[config.mk]
export PLATFORM = asap7
export DESIGN_NAME = td4_fetch_exec
export DESIGN_NICKNAME = d
export VERILOG_FILES = /design/src/rtl/td4_pkg.sv /design/src/rtl/td4_decode.sv /design/src/rtl/td4_fetch_exec.sv
export SDC_FILE = /design/constraint.sdc
export NUM_CORES = 1
export LEC_CHECK = 0
export CORE_ASPECT_RATIO = 1.5
export CORE_UTILIZATION = 51
export CORNER = BC
export DETAILED_ROUTE_END_ITERATION = 10
export DONT_BUFFER_PORTS = 1
export PLACE_DENSITY_LB_ADDON = 0.1
export SYNTH_ARGS = -nofsm -noshare
export SYNTH_HDL_FRONTEND = slang
export SYNTH_SLANG_ARGS = --single-unit
[constraint.sdc]
# times in ps, capacitances in fF
create_clock -name clk -period 370 [get_ports clk]
set_clock_uncertainty 10 [all_clocks]
set_input_delay 55.5 -clock clk [delete_from_list [all_inputs] [get_ports clk]]
set_output_delay 55.5 -clock clk [all_outputs]
set_load 3 [all_outputs]
[src/rtl/td4_pkg.sv]
// Shared types and widths for the TD4 4-bit computer: opcodes, sequencer
// states and decoder select encodings.
package td4_pkg;

  localparam int DATA_W  = 4;
  localparam int ADDR_W  = 4;
  localparam int INSTR_W = 8;
  localparam int ROM_W   = 10;

  typedef enum logic [3:0] {
    OP_ADD_A   = 4'b0000,
    OP_MOV_AB  = 4'b0001,
    OP_IN_A    = 4'b0010,
    OP_MOV_AI  = 4'b0011,
    OP_MOV_BA  = 4'b0100,
    OP_ADD_B   = 4'b0101,
    OP_IN_B    = 4'b0110,
    OP_MOV_BI  = 4'b0111,
    OP_OUT_B   = 4'b1001,
    OP_OUT_I   = 4'b1011,
    OP_JNC     = 4'b1110,
    OP_JMP     = 4'b1111
  } opcode_e;

  typedef enum logic {
    FETCH = 1'b0,
    EXEC  = 1'b1
  } state_e;

  typedef enum logic [1:0] {
    DST_NONE = 2'd0,
    DST_A    = 2'd1,
    DST_B    = 2'd2
  } dst_e;

  typedef enum logic [1:0] {
    SRC_IMM = 2'd0,
    SRC_A   = 2'd1,
    SRC_B   = 2'd2
  } src_e;

endpackage

[src/rtl/td4_decode.sv]
// Combinational instruction decoder: turns the latched instruction word into
// register selects and per-class strobes for the execute datapath.
module td4_decode
  import td4_pkg::*;
(
  input  logic [INSTR_W-1:0] ir,
  output dst_e               dst_sel,
  output src_e               src_sel,
  output logic               is_add,
  output logic               is_out,
  output logic               is_jmp,
  output logic               is_jnc,
  output logic               is_in
);

  // Unlisted opcodes fall through the defaults and behave as NOP.
  always_comb begin
    dst_sel = DST_NONE;
    src_sel = SRC_IMM;
    is_add  = 1'b0;
    is_out  = 1'b0;
    is_jmp  = 1'b0;
    is_jnc  = 1'b0;
    is_in   = 1'b0;
    case (opcode_e'(ir[7:4]))
      OP_ADD_A:  begin dst_sel = DST_A; is_add = 1'b1; end
      OP_ADD_B:  begin dst_sel = DST_B; is_add = 1'b1; end
      OP_MOV_AI: dst_sel = DST_A;
      OP_MOV_BI: dst_sel = DST_B;
      OP_MOV_AB: begin dst_sel = DST_A; src_sel = SRC_B; end
      OP_MOV_BA: begin dst_sel = DST_B; src_sel = SRC_A; end
      OP_IN_A:   begin dst_sel = DST_A; is_in = 1'b1; end
      OP_IN_B:   begin dst_sel = DST_B; is_in = 1'b1; end
      OP_OUT_B:  begin is_out = 1'b1; src_sel = SRC_B; end
      OP_OUT_I:  is_out = 1'b1;
      OP_JMP:    is_jmp = 1'b1;
      OP_JNC:    is_jnc = 1'b1;
      default:   ;
    endcase
  end

endmodule

[src/rtl/td4_fetch_exec.sv]
// Two-phase fetch/execute sequencer for the TD4: drives the ROM address,
// latches the instruction, and executes it against A, B, carry and out_port.
module td4_fetch_exec
  import td4_pkg::*;
#(
  parameter logic [ADDR_W-1:0] RESET_PC               = 4'd0,
  parameter bit                CLEAR_CARRY_ON_NON_ADD = 1'b1
) (
  input  logic              clk,
  input  logic              rst,
  input  logic              en,
  output logic [ADDR_W-1:0] rom_addr,
  input  logic [ROM_W-1:0]  rom_data,
  input  logic [DATA_W-1:0] in_port,
  output logic [DATA_W-1:0] out_port,
  output logic [DATA_W-1:0] reg_a,
  output logic [DATA_W-1:0] reg_b,
  output logic              carry,
  output logic              exec_phase
);

  state_e              state, next_state;
  logic [ADDR_W-1:0]   pc;
  logic [INSTR_W-1:0]  ir;
  logic [DATA_W-1:0]   imm, dst_val, src_val, result;
  logic [DATA_W:0]     sum;
  logic                jump_taken;
  logic                unused_rom_bits;

  dst_e dst_sel;
  src_e src_sel;
  logic is_add, is_out, is_jmp, is_jnc, is_in;

  td4_decode u_decode (
    .ir      (ir),
    .dst_sel (dst_sel),
    .src_sel (src_sel),
    .is_add  (is_add),
    .is_out  (is_out),
    .is_jmp  (is_jmp),
    .is_jnc  (is_jnc),
    .is_in   (is_in)
  );

  always_ff @(posedge clk) begin
    if (rst) state <= FETCH;
    else if (en) state <= next_state;
  end

  always_comb begin
    next_state = state;
    case (state)
      FETCH:   next_state = EXEC;
      EXEC:    next_state = FETCH;
      default: next_state = FETCH;
    endcase
  end

  always_comb begin
    exec_phase = (state == EXEC);
  end

  assign rom_addr        = pc;
  assign imm             = ir[3:0];
  assign unused_rom_bits = ^rom_data[ROM_W-1:INSTR_W];

  // Operands are all pre-edge values, so ADD A reads the old A.
  always_comb begin
    dst_val = (dst_sel == DST_B) ? reg_b : reg_a;
    case (src_sel)
      SRC_A:   src_val = reg_a;
      SRC_B:   src_val = reg_b;
      default: src_val = imm;
    endcase
    if (is_in) src_val = in_port;
    sum        = {1'b0, dst_val} + {1'b0, imm};
    result     = is_add ? sum[DATA_W-1:0] : src_val;
    jump_taken = is_jmp | (is_jnc & ~carry);
  end

  always_ff @(posedge clk) begin
    if (rst) begin
      pc       <= RESET_PC;
      ir       <= '0;
      reg_a    <= '0;
      reg_b    <= '0;
      out_port <= '0;
      carry    <= 1'b0;
    end else if (en) begin
      if (state == FETCH) begin
        ir <= rom_data[INSTR_W-1:0];
      end else begin
        if (dst_sel == DST_A) reg_a <= result;
        if (dst_sel == DST_B) reg_b <= result;
        if (is_out) out_port <= src_val;
        if (is_add) carry <= sum[DATA_W];
        else if (CLEAR_CARRY_ON_NON_ADD) carry <= 1'b0;
        pc <= jump_taken ? imm : pc + 4'd1;
      end
    end
  end

endmodule

## Word-level counts from Yosys, hierarchy flattened

Index checks and enable logic that the tools add are counted.

| storage, ports and cells | value |
|---|---|
| input port bits | 17 |
| register bits after elaboration | 26 |
| logic and storage cells | 54 |
| output and inout port bits | 18 |

| operators by class | value |
|---|---|
| add/sub/neg operators | 2 |
| equality and inequality tests | 15 |
| mux-type cells | 14 |
| bitwise logic cells | 4 |
| reductions and logical operators | 12 |

Operators by type and width:

| kind | number |
|---|---|
| $eq A4 B3 Y1 const B | 4 |
| $eq A4 B4 Y1 const B | 4 |
| $mux W4 | 4 |
| $reduce_and A3 Y1 | 3 |
| $eq A4 B2 Y1 const B | 2 |
| $pmux W2 S2 | 2 |
| $pmux W4 S2 | 1 |
| $reduce_or A2 Y1 | 4 |
| $reduce_or A4 Y1 | 2 |
| $mux W1 | 6 |
| $add A4 B4 Y5 | 1 |
| $add A4 B1 Y4 const B | 1 |
| $eq A2 B1 Y1 const B | 2 |
| $eq A2 B2 Y1 const B | 2 |
| $eq A4 B1 Y1 const B | 1 |
| $logic_not A4 Y1 | 1 |
| $reduce_and A2 Y1 | 2 |
| $not A1 Y1 | 2 |
| $pmux W1 S2 | 1 |
| $and A1 B1 Y1 | 1 |
| $or A1 B1 Y1 | 1 |

## Logic depth before layout (Yosys ltp)

Gate-level depths: netlist (run 1).

| depth | value |
|---|---|
| word-level depth | 7 |
| gate-level depth with buffers | 9 |
| mapped depth without buffers | 8 |

## Modules after synthesis

Synthesis (run 1) repeated with hierarchy kept, for this count alone.

| second synthesis, totals | value |
|---|---|
| cells, all modules | 231 |
| area total of the unflattened synthesis | 26.754 um2 |

By module, submodules not included:

| module | instances | area an instance (um2) | cells an instance | sequential area each (um2) |
|---|---|---|---|---|
| td4_fetch_exec | 1 | 25.471 | 216 | 7.582 |
| td4_decode | 1 | 1.283 | 15 | 0.000 |

## Worst setup path after synthesis (run 1)

No wires, ideal clock.

| timing path | value |
|---|---|
| path type | register to register |
| start | reg ir[6] |
| end | reg reg_a[2] |
| clock period less this slack | 230.9 ps |
| stages on the path, launching flop included | 10 |
| path buffers | 1 |
| required time | 345.0 ps |
| data arrival time | 205.9 ps |
| setup time | 15.0 ps |
| setup slack | 139.1 ps |
| path through | DFFHQNx1 -> INVx4 -> AND3x1 -> OR3x1 -> BUFx6f -> FAx1 -> XNOR2x2 -> XNOR2x2 -> AO21x1 -> AO21x2 |

| on the way | value |
|---|---|
| longest elaborated chain between the ends | 7 |
| elaborated cells between the ends (all ways) | 28 |
| those cells by class | 1 x add/sub; 12 x eq/ne; 8 x mux; 7 x reduce/logical |

Ends and longest elaborated chain:

| what | RTL line | source |
|---|---|---|
| from (decl) | td4_fetch_exec.sv:24 | `logic [INSTR_W-1:0] ir;` |
| from (signal assigned) | td4_fetch_exec.sv:91 | `ir <= rom_data[INSTR_W-1:0];` |
| $eq A4 B2 Y1 (tied with other cells) | td4_decode.sv:25 | `case (opcode_e'(ir[7:4]))` |
| $reduce_or A4 Y1 (no line) / $reduce_or A2 Y1 (equally long branches) | -- |  |
| $pmux W2 S2 | td4_decode.sv:25 |  |
| $eq A2 B2 Y1 (tied with other cells) | td4_fetch_exec.sv:69 | `dst_val = (dst_sel == DST_B) ? reg_b : reg_a;` |
| $mux W4 / $pmux W4 S2 (equally long branches) | td4_fetch_exec.sv:69, td4_fetch_exec.sv:70 |  |
| $add A4 B4 Y5 / $mux W4 (equally long branches) | td4_fetch_exec.sv:76, td4_fetch_exec.sv:75 |  |
| $mux W4 | td4_fetch_exec.sv:77 | `result = is_add ? sum[DATA_W-1:0] : src_val;` |
| to (signal assigned) | td4_fetch_exec.sv:93 | `if (dst_sel == DST_A) reg_a <= result;` |
| to (decl) | td4_fetch_exec.sv:16 | `output logic [DATA_W-1:0] reg_a,` |

Several ways; a longest one is shown, not always the timed one.
A chain may end at the register's enable or synchronous reset.

## Final worst setup path (run 1)

| timing path | value |
|---|---|
| start | reg ir[7] |
| end | reg reg_b[2] |

| on the way | value |
|---|---|
| longest elaborated chain between the ends | 7 |
| elaborated cells between the ends (all ways) | 27 |
| those cells by class | 1 x add/sub; 11 x eq/ne; 8 x mux; 7 x reduce/logical |

Ends and longest elaborated chain:

| what | RTL line | source |
|---|---|---|
| $eq A4 B2 Y1 (tied with other cells) | td4_decode.sv:25 |  |
| $reduce_or A4 Y1 (no line) / $reduce_or A2 Y1 (equally long branches) | -- |  |
| $pmux W2 S2 | td4_decode.sv:25 |  |
| $eq A2 B2 Y1 (tied with other cells) | td4_fetch_exec.sv:69, td4_fetch_exec.sv:94 |  |
| $mux W4 / $pmux W4 S2 (equally long branches) | td4_fetch_exec.sv:69, td4_fetch_exec.sv:70 |  |
| $add A4 B4 Y5 / $mux W4 (equally long branches) | td4_fetch_exec.sv:76, td4_fetch_exec.sv:75 |  |
| $mux W4 | td4_fetch_exec.sv:77 |  |
| to (signal assigned) | td4_fetch_exec.sv:94 | `if (dst_sel == DST_B) reg_b <= result;` |
| to (decl) | td4_fetch_exec.sv:17 | `output logic [DATA_W-1:0] reg_b,` |

Several ways; a longest one is shown, not always the timed one.

==> run_results.csv, run 1 <==
group,metric,value,unit
status,status,"complete, no violations",
synth,synthArstFlopShare,0,%
global_route,grt_max_degree,22,
worst_setup_path,worstPathBufferInverterCount,1,
finish,nFillCells,260,
power_and_ir_drop,power.share.switching,32.5,%
run,drv_cap,0,
timing,maxSlewViolCount,0,
floorplanning,rows,30,
route,wl_m2,164,µm
synth,yosysSeqAreaShare,32.1,%
power_and_ir_drop,netSwitchingPower,74.2,µW
floorplanning,core,44.6,µm²
finish,regArea,7.58,µm²
global_route,grt_overflow,0,
worst_setup_path,crit_top_cell,"XNOR2x2",
route,wl,466,µm
worst_setup_path,crit_arrival,293,ps
timing,min_period,272,ps
power_and_ir_drop,p_seq_share,53.5,%
timing,fmax,3.67,GHz
synth,synth_ff_type,"DFFHQNx1",
route,final_antenna_net_count,0,
power_and_ir_drop,p_int,154,µW
worst_setup_path,ff2ff_setup_slack,98,ps
finish,drive_above_1_share,29.3,%
global_route,grt_usage,7.21,%
finish,layout_common_cells,"27 x INVx1, 26 x DFFHQNx1, 18 x NAND2x1, 17 x OA211x2, 14 x AO21x1",
synth,synth_cells,194,
route,wl_m3,246,µm
floorplanning,num_io_pins,35,
power_and_ir_drop,p_comb_share,25.8,%
clocking,root_buffer,"BUFx2",
worst_hold_path,hp-class,"input port to flip-flop",
placed_design,dp_hpwl,364,µm
power_and_ir_drop,cellPowerDensity,9240,nW/µm²
finish,area_growth_syn_to_layout,4.38,%
worst_setup_path,slowest_stage,"DFFHQNx1",
route,drt_iter0_drc,54,
placed_design,place.gp.congestion,0.533,
placed_design,io_buffer_count,0,
worst_setup_path,criticalPathCategory,"flip-flop to flip-flop",
worst_setup_path,crit_required,390,ps
route,vias,1644,
global_route,grt_pass1_vias,1604,
timing,setup_viol_count_final,0,
clocking,cts_buffers,3,
worst_setup_path,max_stage_delay,77,ps
route,wl_m4,40,µm
global_route,grt_pass1_wl,731,µm
floorplanning,dieHeight,10.3,µm
timing,slew_headroom,66.9,%
route,vias_per_cell,6.63,
worst_setup_path,critPathLaunchType,"flip-flop",
clocking,cts.sinks,26,
floorplanning,die-area,78.2,µm²
clocking,insertion_delay,39,ps
synth,yosysWarnings,1,
finish,fin_nets,207,
worst_setup_path,crit_fanout,13,
timing,finalSetupTns,0,ps
finish,antenna_cells,0,
clocking,cts_buffer_depth,2,
clocking,htreeDepth,1,
power_and_ir_drop,pwr-share-clk,20.6,%
timing,holdWs,9.65,ps
finish,multi_input_area,13.7,µm²
worst_setup_path,cp_top_family,"flip-flops",
clocking,path_clk_slew,35,ps
synth,yosys_register_bits,26,
worst_setup_path,cp-end-kind,"flip-flop",
timing,finalHoldViolations,0,
worst_setup_path,crit_path_cell_trace,"INVx1 > OA21x2 > OR3x1 > FAx1 > XNOR2x2 > XNOR2x2 > AO21x1 > AO21x2",
synth,synth_cell_type_count,33,
route,post_drt_wl_per_cell,1.88,µm
route,drc,0,
synth,syn-mean-instance-area,0.122,µm²
floorplanning,die_w,7.56,µm
finish,final_common_cell,"INVx1",
route,firstDrtPassIters,3,
timing,fin_crit_sh,73.6,%
power_and_ir_drop,cellLeakagePower,15.1,nW
timing,worst_slew_pin_slew,106,ps
floorplanning,start_util,53.0,%
timing,rsz0062_at_grt,"false",
clocking,cts_tree,"built",
synth,synth_nets,212,
synth,synth_area,23.6,µm²
power_and_ir_drop,ir_drop,0.00366,V
[synthesized netlist by cell type, types with 5 or more instances]
cell type,count,area (µm²)
AND2x2,7,0.612
NOR2x1,5,0.437
OAI21x1,8,0.933
OA211x2,17,1.98
OA21x2,5,0.510
DFFHQNx1,26,7.58
AND3x1,13,1.14
BUFx2,6,0.437
INVx1,27,1.18
AO21x1,14,1.22
NAND2x1,18,1.57
OR3x1,9,0.787
[through the flow]
| stage | setup WS, ps | util, % | cell area (µm²) | total power, mW | std cells |
|---|---|---|---|---|---|
| 3_3_place_gp | 102 | 54.5 | 24.3 | 0.184 | 243 |
| 2_1_floorplan | 139 | - | 23.6 | 0.183 | 194 |
| 6_report | 97.6 | 55.3 | 24.7 | 0.228 | 248 |
| 3_5_place_dp | 101 | 54.5 | 24.3 | 0.184 | 243 |
| 4_1_cts | 99.6 | 55.3 | 24.7 | 0.229 | 248 |
| 5_1_grt | 90.8 | 55.3 | 24.7 | 0.234 | 248 |
[final timing paths]
kind	cells past startpoint	startpoint	end
worst max-delay path	8	ir[7]$_SDFFE_PP0P_	reg_b[2]$_SDFFE_PP0P_
worst min register to register	2	rom_addr[1]$_SDFFE_PP0P_	rom_addr[1]$_SDFFE_PP0P_
worst min-delay path	2	rst	rom_addr[2]$_SDFFE_PP0P_
worst max register to register	8	ir[7]$_SDFFE_PP0P_	reg_b[2]$_SDFFE_PP0P_
[logic make-up (layout without fill, tap and decap cells)]
logic type               Yosys count  in the layout  synth area share [%]
adder cells (fa/ha/maj)            3              3                  1.97
XOR/XNOR                           5              5                  3.45
AO/OA/AOI/OAI                     60             60                  29.1
flip-flops                        26             26                  32.1
buffers and inverters             39             33                  9.93
AND/OR/NAND/NOR                   61             61                  23.5
[flip-flops by register name (all words and copies together) (netlist names)]
name	count
exec_phase	1
reg_b	4
ir	8
reg_a	4
carry	1
rom_addr	4
out_port	4
[per-layer routing]
metal  up-vias  GRT usage, %  share of wire (%)
M1         652             -                  -
M2         880          14.3                 35
M3          97          15.5                 53
M4          15          2.73                8.6
M5           0          2.13                3.0
M6           0             0                  0
M7           -             0                  0
[area by class of cell]
cell class	instances	share of cell area [%]
Clock buffer	3	0.886
Clock inverter	1	0.295
Inverter	28	5.14
Multi-Input combinational cell	129	55.6
Sequential cell	26	30.7
Tap cell	60	7.09
Timing Repair Buffer	1	0.295
[power by group through the flow]
stage | Combinational (mW) | Sequential, mW | Clock, mW
global placement | 0.0577 | 0.126 | 0
CTS | 0.0589 | 0.122 | 0.0483
floorplan | 0.0622 | 0.121 | 0
finish | 0.0589 | 0.122 | 0.0471
detailed placement | 0.0582 | 0.126 | 0
global route | 0.0612 | 0.123 | 0.0502
[worst register-to-register path, delay by kind of cell (launching register included)]
family                   cells  stage delay, ps
XOR/XNOR                     2              49
AO/OA/AOI/OAI                3              54
AND/OR/NAND/NOR              1              30
adder cells (fa/ha/maj)      1              22
flip-flops                   1              77
buffers and inverters        1              22
[timing repair]
item                      4_1_cts  5_1_grt
resized for setup               0        0
hold buffers                    1        0
hold endpoints to repair        4        0
setup buffers                   0        0
(Power assumes the default switching activity.)
==> run 2: changes to the inputs <==
ABC_AREA = 1   (was not set)
clock period = 240 ps   (was 370 ps; I/O delays follow)
==> run 2 against run 1 <==
Compared with the run above:
- global-route usage grew 0.31 points
- first-iteration DRC count shrank 52%
- utilization grew 2.2 points
- non-clock buffer count grew 11
- routed wire length grew 2.1%
- critical endpoint is now reg_a[1]$_SDFFE_PP0P_
==> run_results.csv, run 2 <==
group,metric,value,unit
synth,yosysWarnings,1,
synth,syn-mean-instance-area,0.121,µm²
synth,synth_cells,204,
finish,layout_common_cells,"33 x NAND2x1, 29 x INVx1, 26 x DFFHQNx1, 21 x AOI21x1, 17 x AO21x1",
power_and_ir_drop,p_seq_share,50.0,%
synth,synth.largest_area_cell,"DFFHQNx1",
synth,synth_area,24.8,µm²
placed_design,dp_hpwl,393,µm
synth,yosysSeqAreaShare,30.6,%
route,firstDrtPassIters,2,
timing,setup_viol_count_final,0,
finish,regArea,7.58,µm²
floorplanning,die_w,7.69,µm
finish,final_common_cell,"NAND2x1",
synth,synth_ff_type,"DFFHQNx1",
floorplanning,die-area,81.0,µm²
worst_setup_path,crit_required,260,ps
global_route,grt_pass1_vias,1670,
route,drt_iter0_drc,26,
route,post_drt_wl_per_cell,1.73,µm
finish,largest_reg_flops,8,
global_route,grt_overflow,0,
placed_design,io_buffer_count,0,
route,wl,476,µm
timing,slew_headroom,68.8,%
power_and_ir_drop,netSwitchingPower,131,µW
finish,utilization,57.6,%
route,vias,1675,
synth,synth_comb_area_leader,"compound AO/OA/AOI/OAI gates",
floorplanning,rows,31,
synth,synthArstFlopShare,0,%
synth,synth_cell_type_count,31,
clocking,cts_resized,0,
clocking,cts_buffer_depth,2,
route,drc,0,
clocking,root_buffer,"BUFx2",
power_and_ir_drop,p_int,233,µW
global_route,grt_usage,7.52,%
status,status,"complete, no violations",
power_and_ir_drop,pwr-share-clk,18.2,%
floorplanning,core,47.0,µm²
power_and_ir_drop,p_comb_share,31.8,%
global_route,grt_pass1_wl,774,µm
clocking,cts_tree,"built",
run,drv_cap,0,
worst_setup_path,ff2ff_setup_slack,22,ps
synth,netlist.area_leader.share,30.6,%
worst_hold_path,whs_path_depth,3,
route,vias_per_cell,6.09,
finish,drive_above_1_share,24.9,%
timing,holdWs,3.40,ps
synth,synthXorXnorAreaFrac,0.706,%
synth,synth_simple_gate_area_share,26.3,%
finish,area_growth_syn_to_layout,9.24,%
route,wl_m4,36,µm
synth,synth_compound_area_share,31.4,%
worst_setup_path,critPathLaunchType,"flip-flop",
power_and_ir_drop,cellPowerDensity,13500,nW/µm²
synth,synth_area_leaders,"DFFHQNx1 31%, NAND2x1 12%, AOI21x1 9.9%, AO21x1 6.0%, INVx1 5.1%",
route,wl_m2,169,µm
worst_setup_path,crit_fanout,8,
worst_setup_path,reg2regPathDepth,8,
floorplanning,num_io_pins,35,
power_and_ir_drop,power.share.switching,36.0,%
timing,rsz0062_at_grt,"false",
floorplanning,dieHeight,10.5,µm
clocking,path_clk_slew,32,ps
clocking,cts_buffers,3,
worst_setup_path,crit_arrival,238,ps
finish,top_register,"ir",
floorplanning,start_util,52.7,%
finish,antenna_cells,0,
worst_setup_path,cp-end-kind,"flip-flop",
timing,maxSlewViolCount,0,
power_and_ir_drop,cellLeakagePower,16.2,nW
timing,fmax,4.58,GHz
timing,min_period,218,ps
timing,finalSetupTns,0,ps
worst_hold_path,hp-class,"input port to flip-flop",
power_and_ir_drop,ir_drop,0.00579,V
route,wl_m3,248,µm
global_route,grt_max_degree,17,
finish,nFillCells,286,
clocking,insertion_delay,37,ps
route,final_antenna_net_count,0,
placed_design,place.gp.congestion,0.502,
synth,synth_common_cells,"33 x NAND2x1, 29 x INVx1, 26 x DFFHQNx1",
finish,fin_nets,233,
timing,fin_crit_sh,90.9,%
clocking,cts.sinks,26,
synth,yosys_register_bits,26,
synth,synth_nets,222,
clocking,htreeDepth,1,
timing,finalHoldViolations,0,
timing,worst_slew_pin_slew,99.9,ps
worst_setup_path,criticalPathCategory,"flip-flop to flip-flop",
synth,synth_fa_ha_area_share,0.824,%
synth,synth_most_common_cell,"NAND2x1",
finish,multi_input_area,14.7,µm²
-- run 2: changes by cell type after synthesis, sizes merged, moves of 4 or more --
cell   previous run  this run
AOI21             4        21
NAND2            18        33
AND3             13         4
OA211            17         9
INV              28        35
OR3               9         3
BUF              11         6
NOR2              5        10
XNOR2             5         0
AO222             4         0
OA21              5         9
-- run 2: final cells by class --
cell class / instances / share of cell area (%)
clock buffers: 3 / 0.808
inverters: 35 / 6.73
multi-input cells: 137 / 54.2
flip-flops and latches: 26 / 28.0
well taps: 62 / 6.68
repair buffers: 12 / 3.56
-- run 2: timing repair --
item | in CTS | in global routing
hold buffers | 10 | 0
hold endpoints to repair | 22 | 0
setup buffers | 0 | 0
setup endpoints to repair | 0 | 0
-- run 2: cells by family after synthesis --
| group | after synthesis |
|---|---|
| DFF | 26 |
| adders and majority gates | 1 |
| buffers and inverters | 41 |
| and+or+nand+nor | 66 |
| xor gates and xnor gates | 1 |
| AOI/OAI and AO/OA | 69 |
-- run 2: path summary, 6_finish.rpt --
kind	start	endpoint
setup reg to reg	ir[6]$_SDFFE_PP0P_	reg_a[1]$_SDFFE_PP0P_
hold / removal	in_port[2]	out_port[2]$_SDFFE_PP0P_
hold reg to reg	rom_addr[2]$_SDFFE_PP0P_	rom_addr[2]$_SDFFE_PP0P_
setup / recovery	ir[6]$_SDFFE_PP0P_	reg_a[1]$_SDFFE_PP0P_
-- run 2: power groups by stage --
stage | Clock (mW) | Combinational [mW] | Sequential [mW]
finish | 0.0661 | 0.116 | 0.182
global route | 0.0707 | 0.121 | 0.183
CTS | 0.0675 | 0.116 | 0.182
detailed placement | 0 | 0.111 | 0.188
global placement | 0 | 0.110 | 0.188
floorplan | 0 | 0.106 | 0.188
-- run 2: layer usage --
metal	vias up	share of wire, %	track usage [%]
M1	687	-	-
M7	-	0	0
M6	0	0	0
M2	900	36	14.7
M5	0	4.8	2.81
M3	69	52	16.3
M4	19	7.6	2.48
-- run 2: worst max-delay path, stage by stage, from the launching register on --
cell and delay [ps]:
DFFHQNx1 47, BUFx6f 21, INVx6 11, AOI21x1 11
OAI21x1 24, FAx1 42, AND2x2 20, AOI21x1 10
AOI21x1 10
-- run 2: through the flow --
step	std cells	total power [mW]	area (µm²)	setup slack, ps
after floorplan	204	0.293	24.8	40.5
after global placement	262	0.299	26.1	29.2
after detailed placement	262	0.300	26.1	25.0
after CTS	275	0.366	27.1	24.8
after global routing	275	0.375	27.1	12.4
final	275	0.364	27.1	21.8
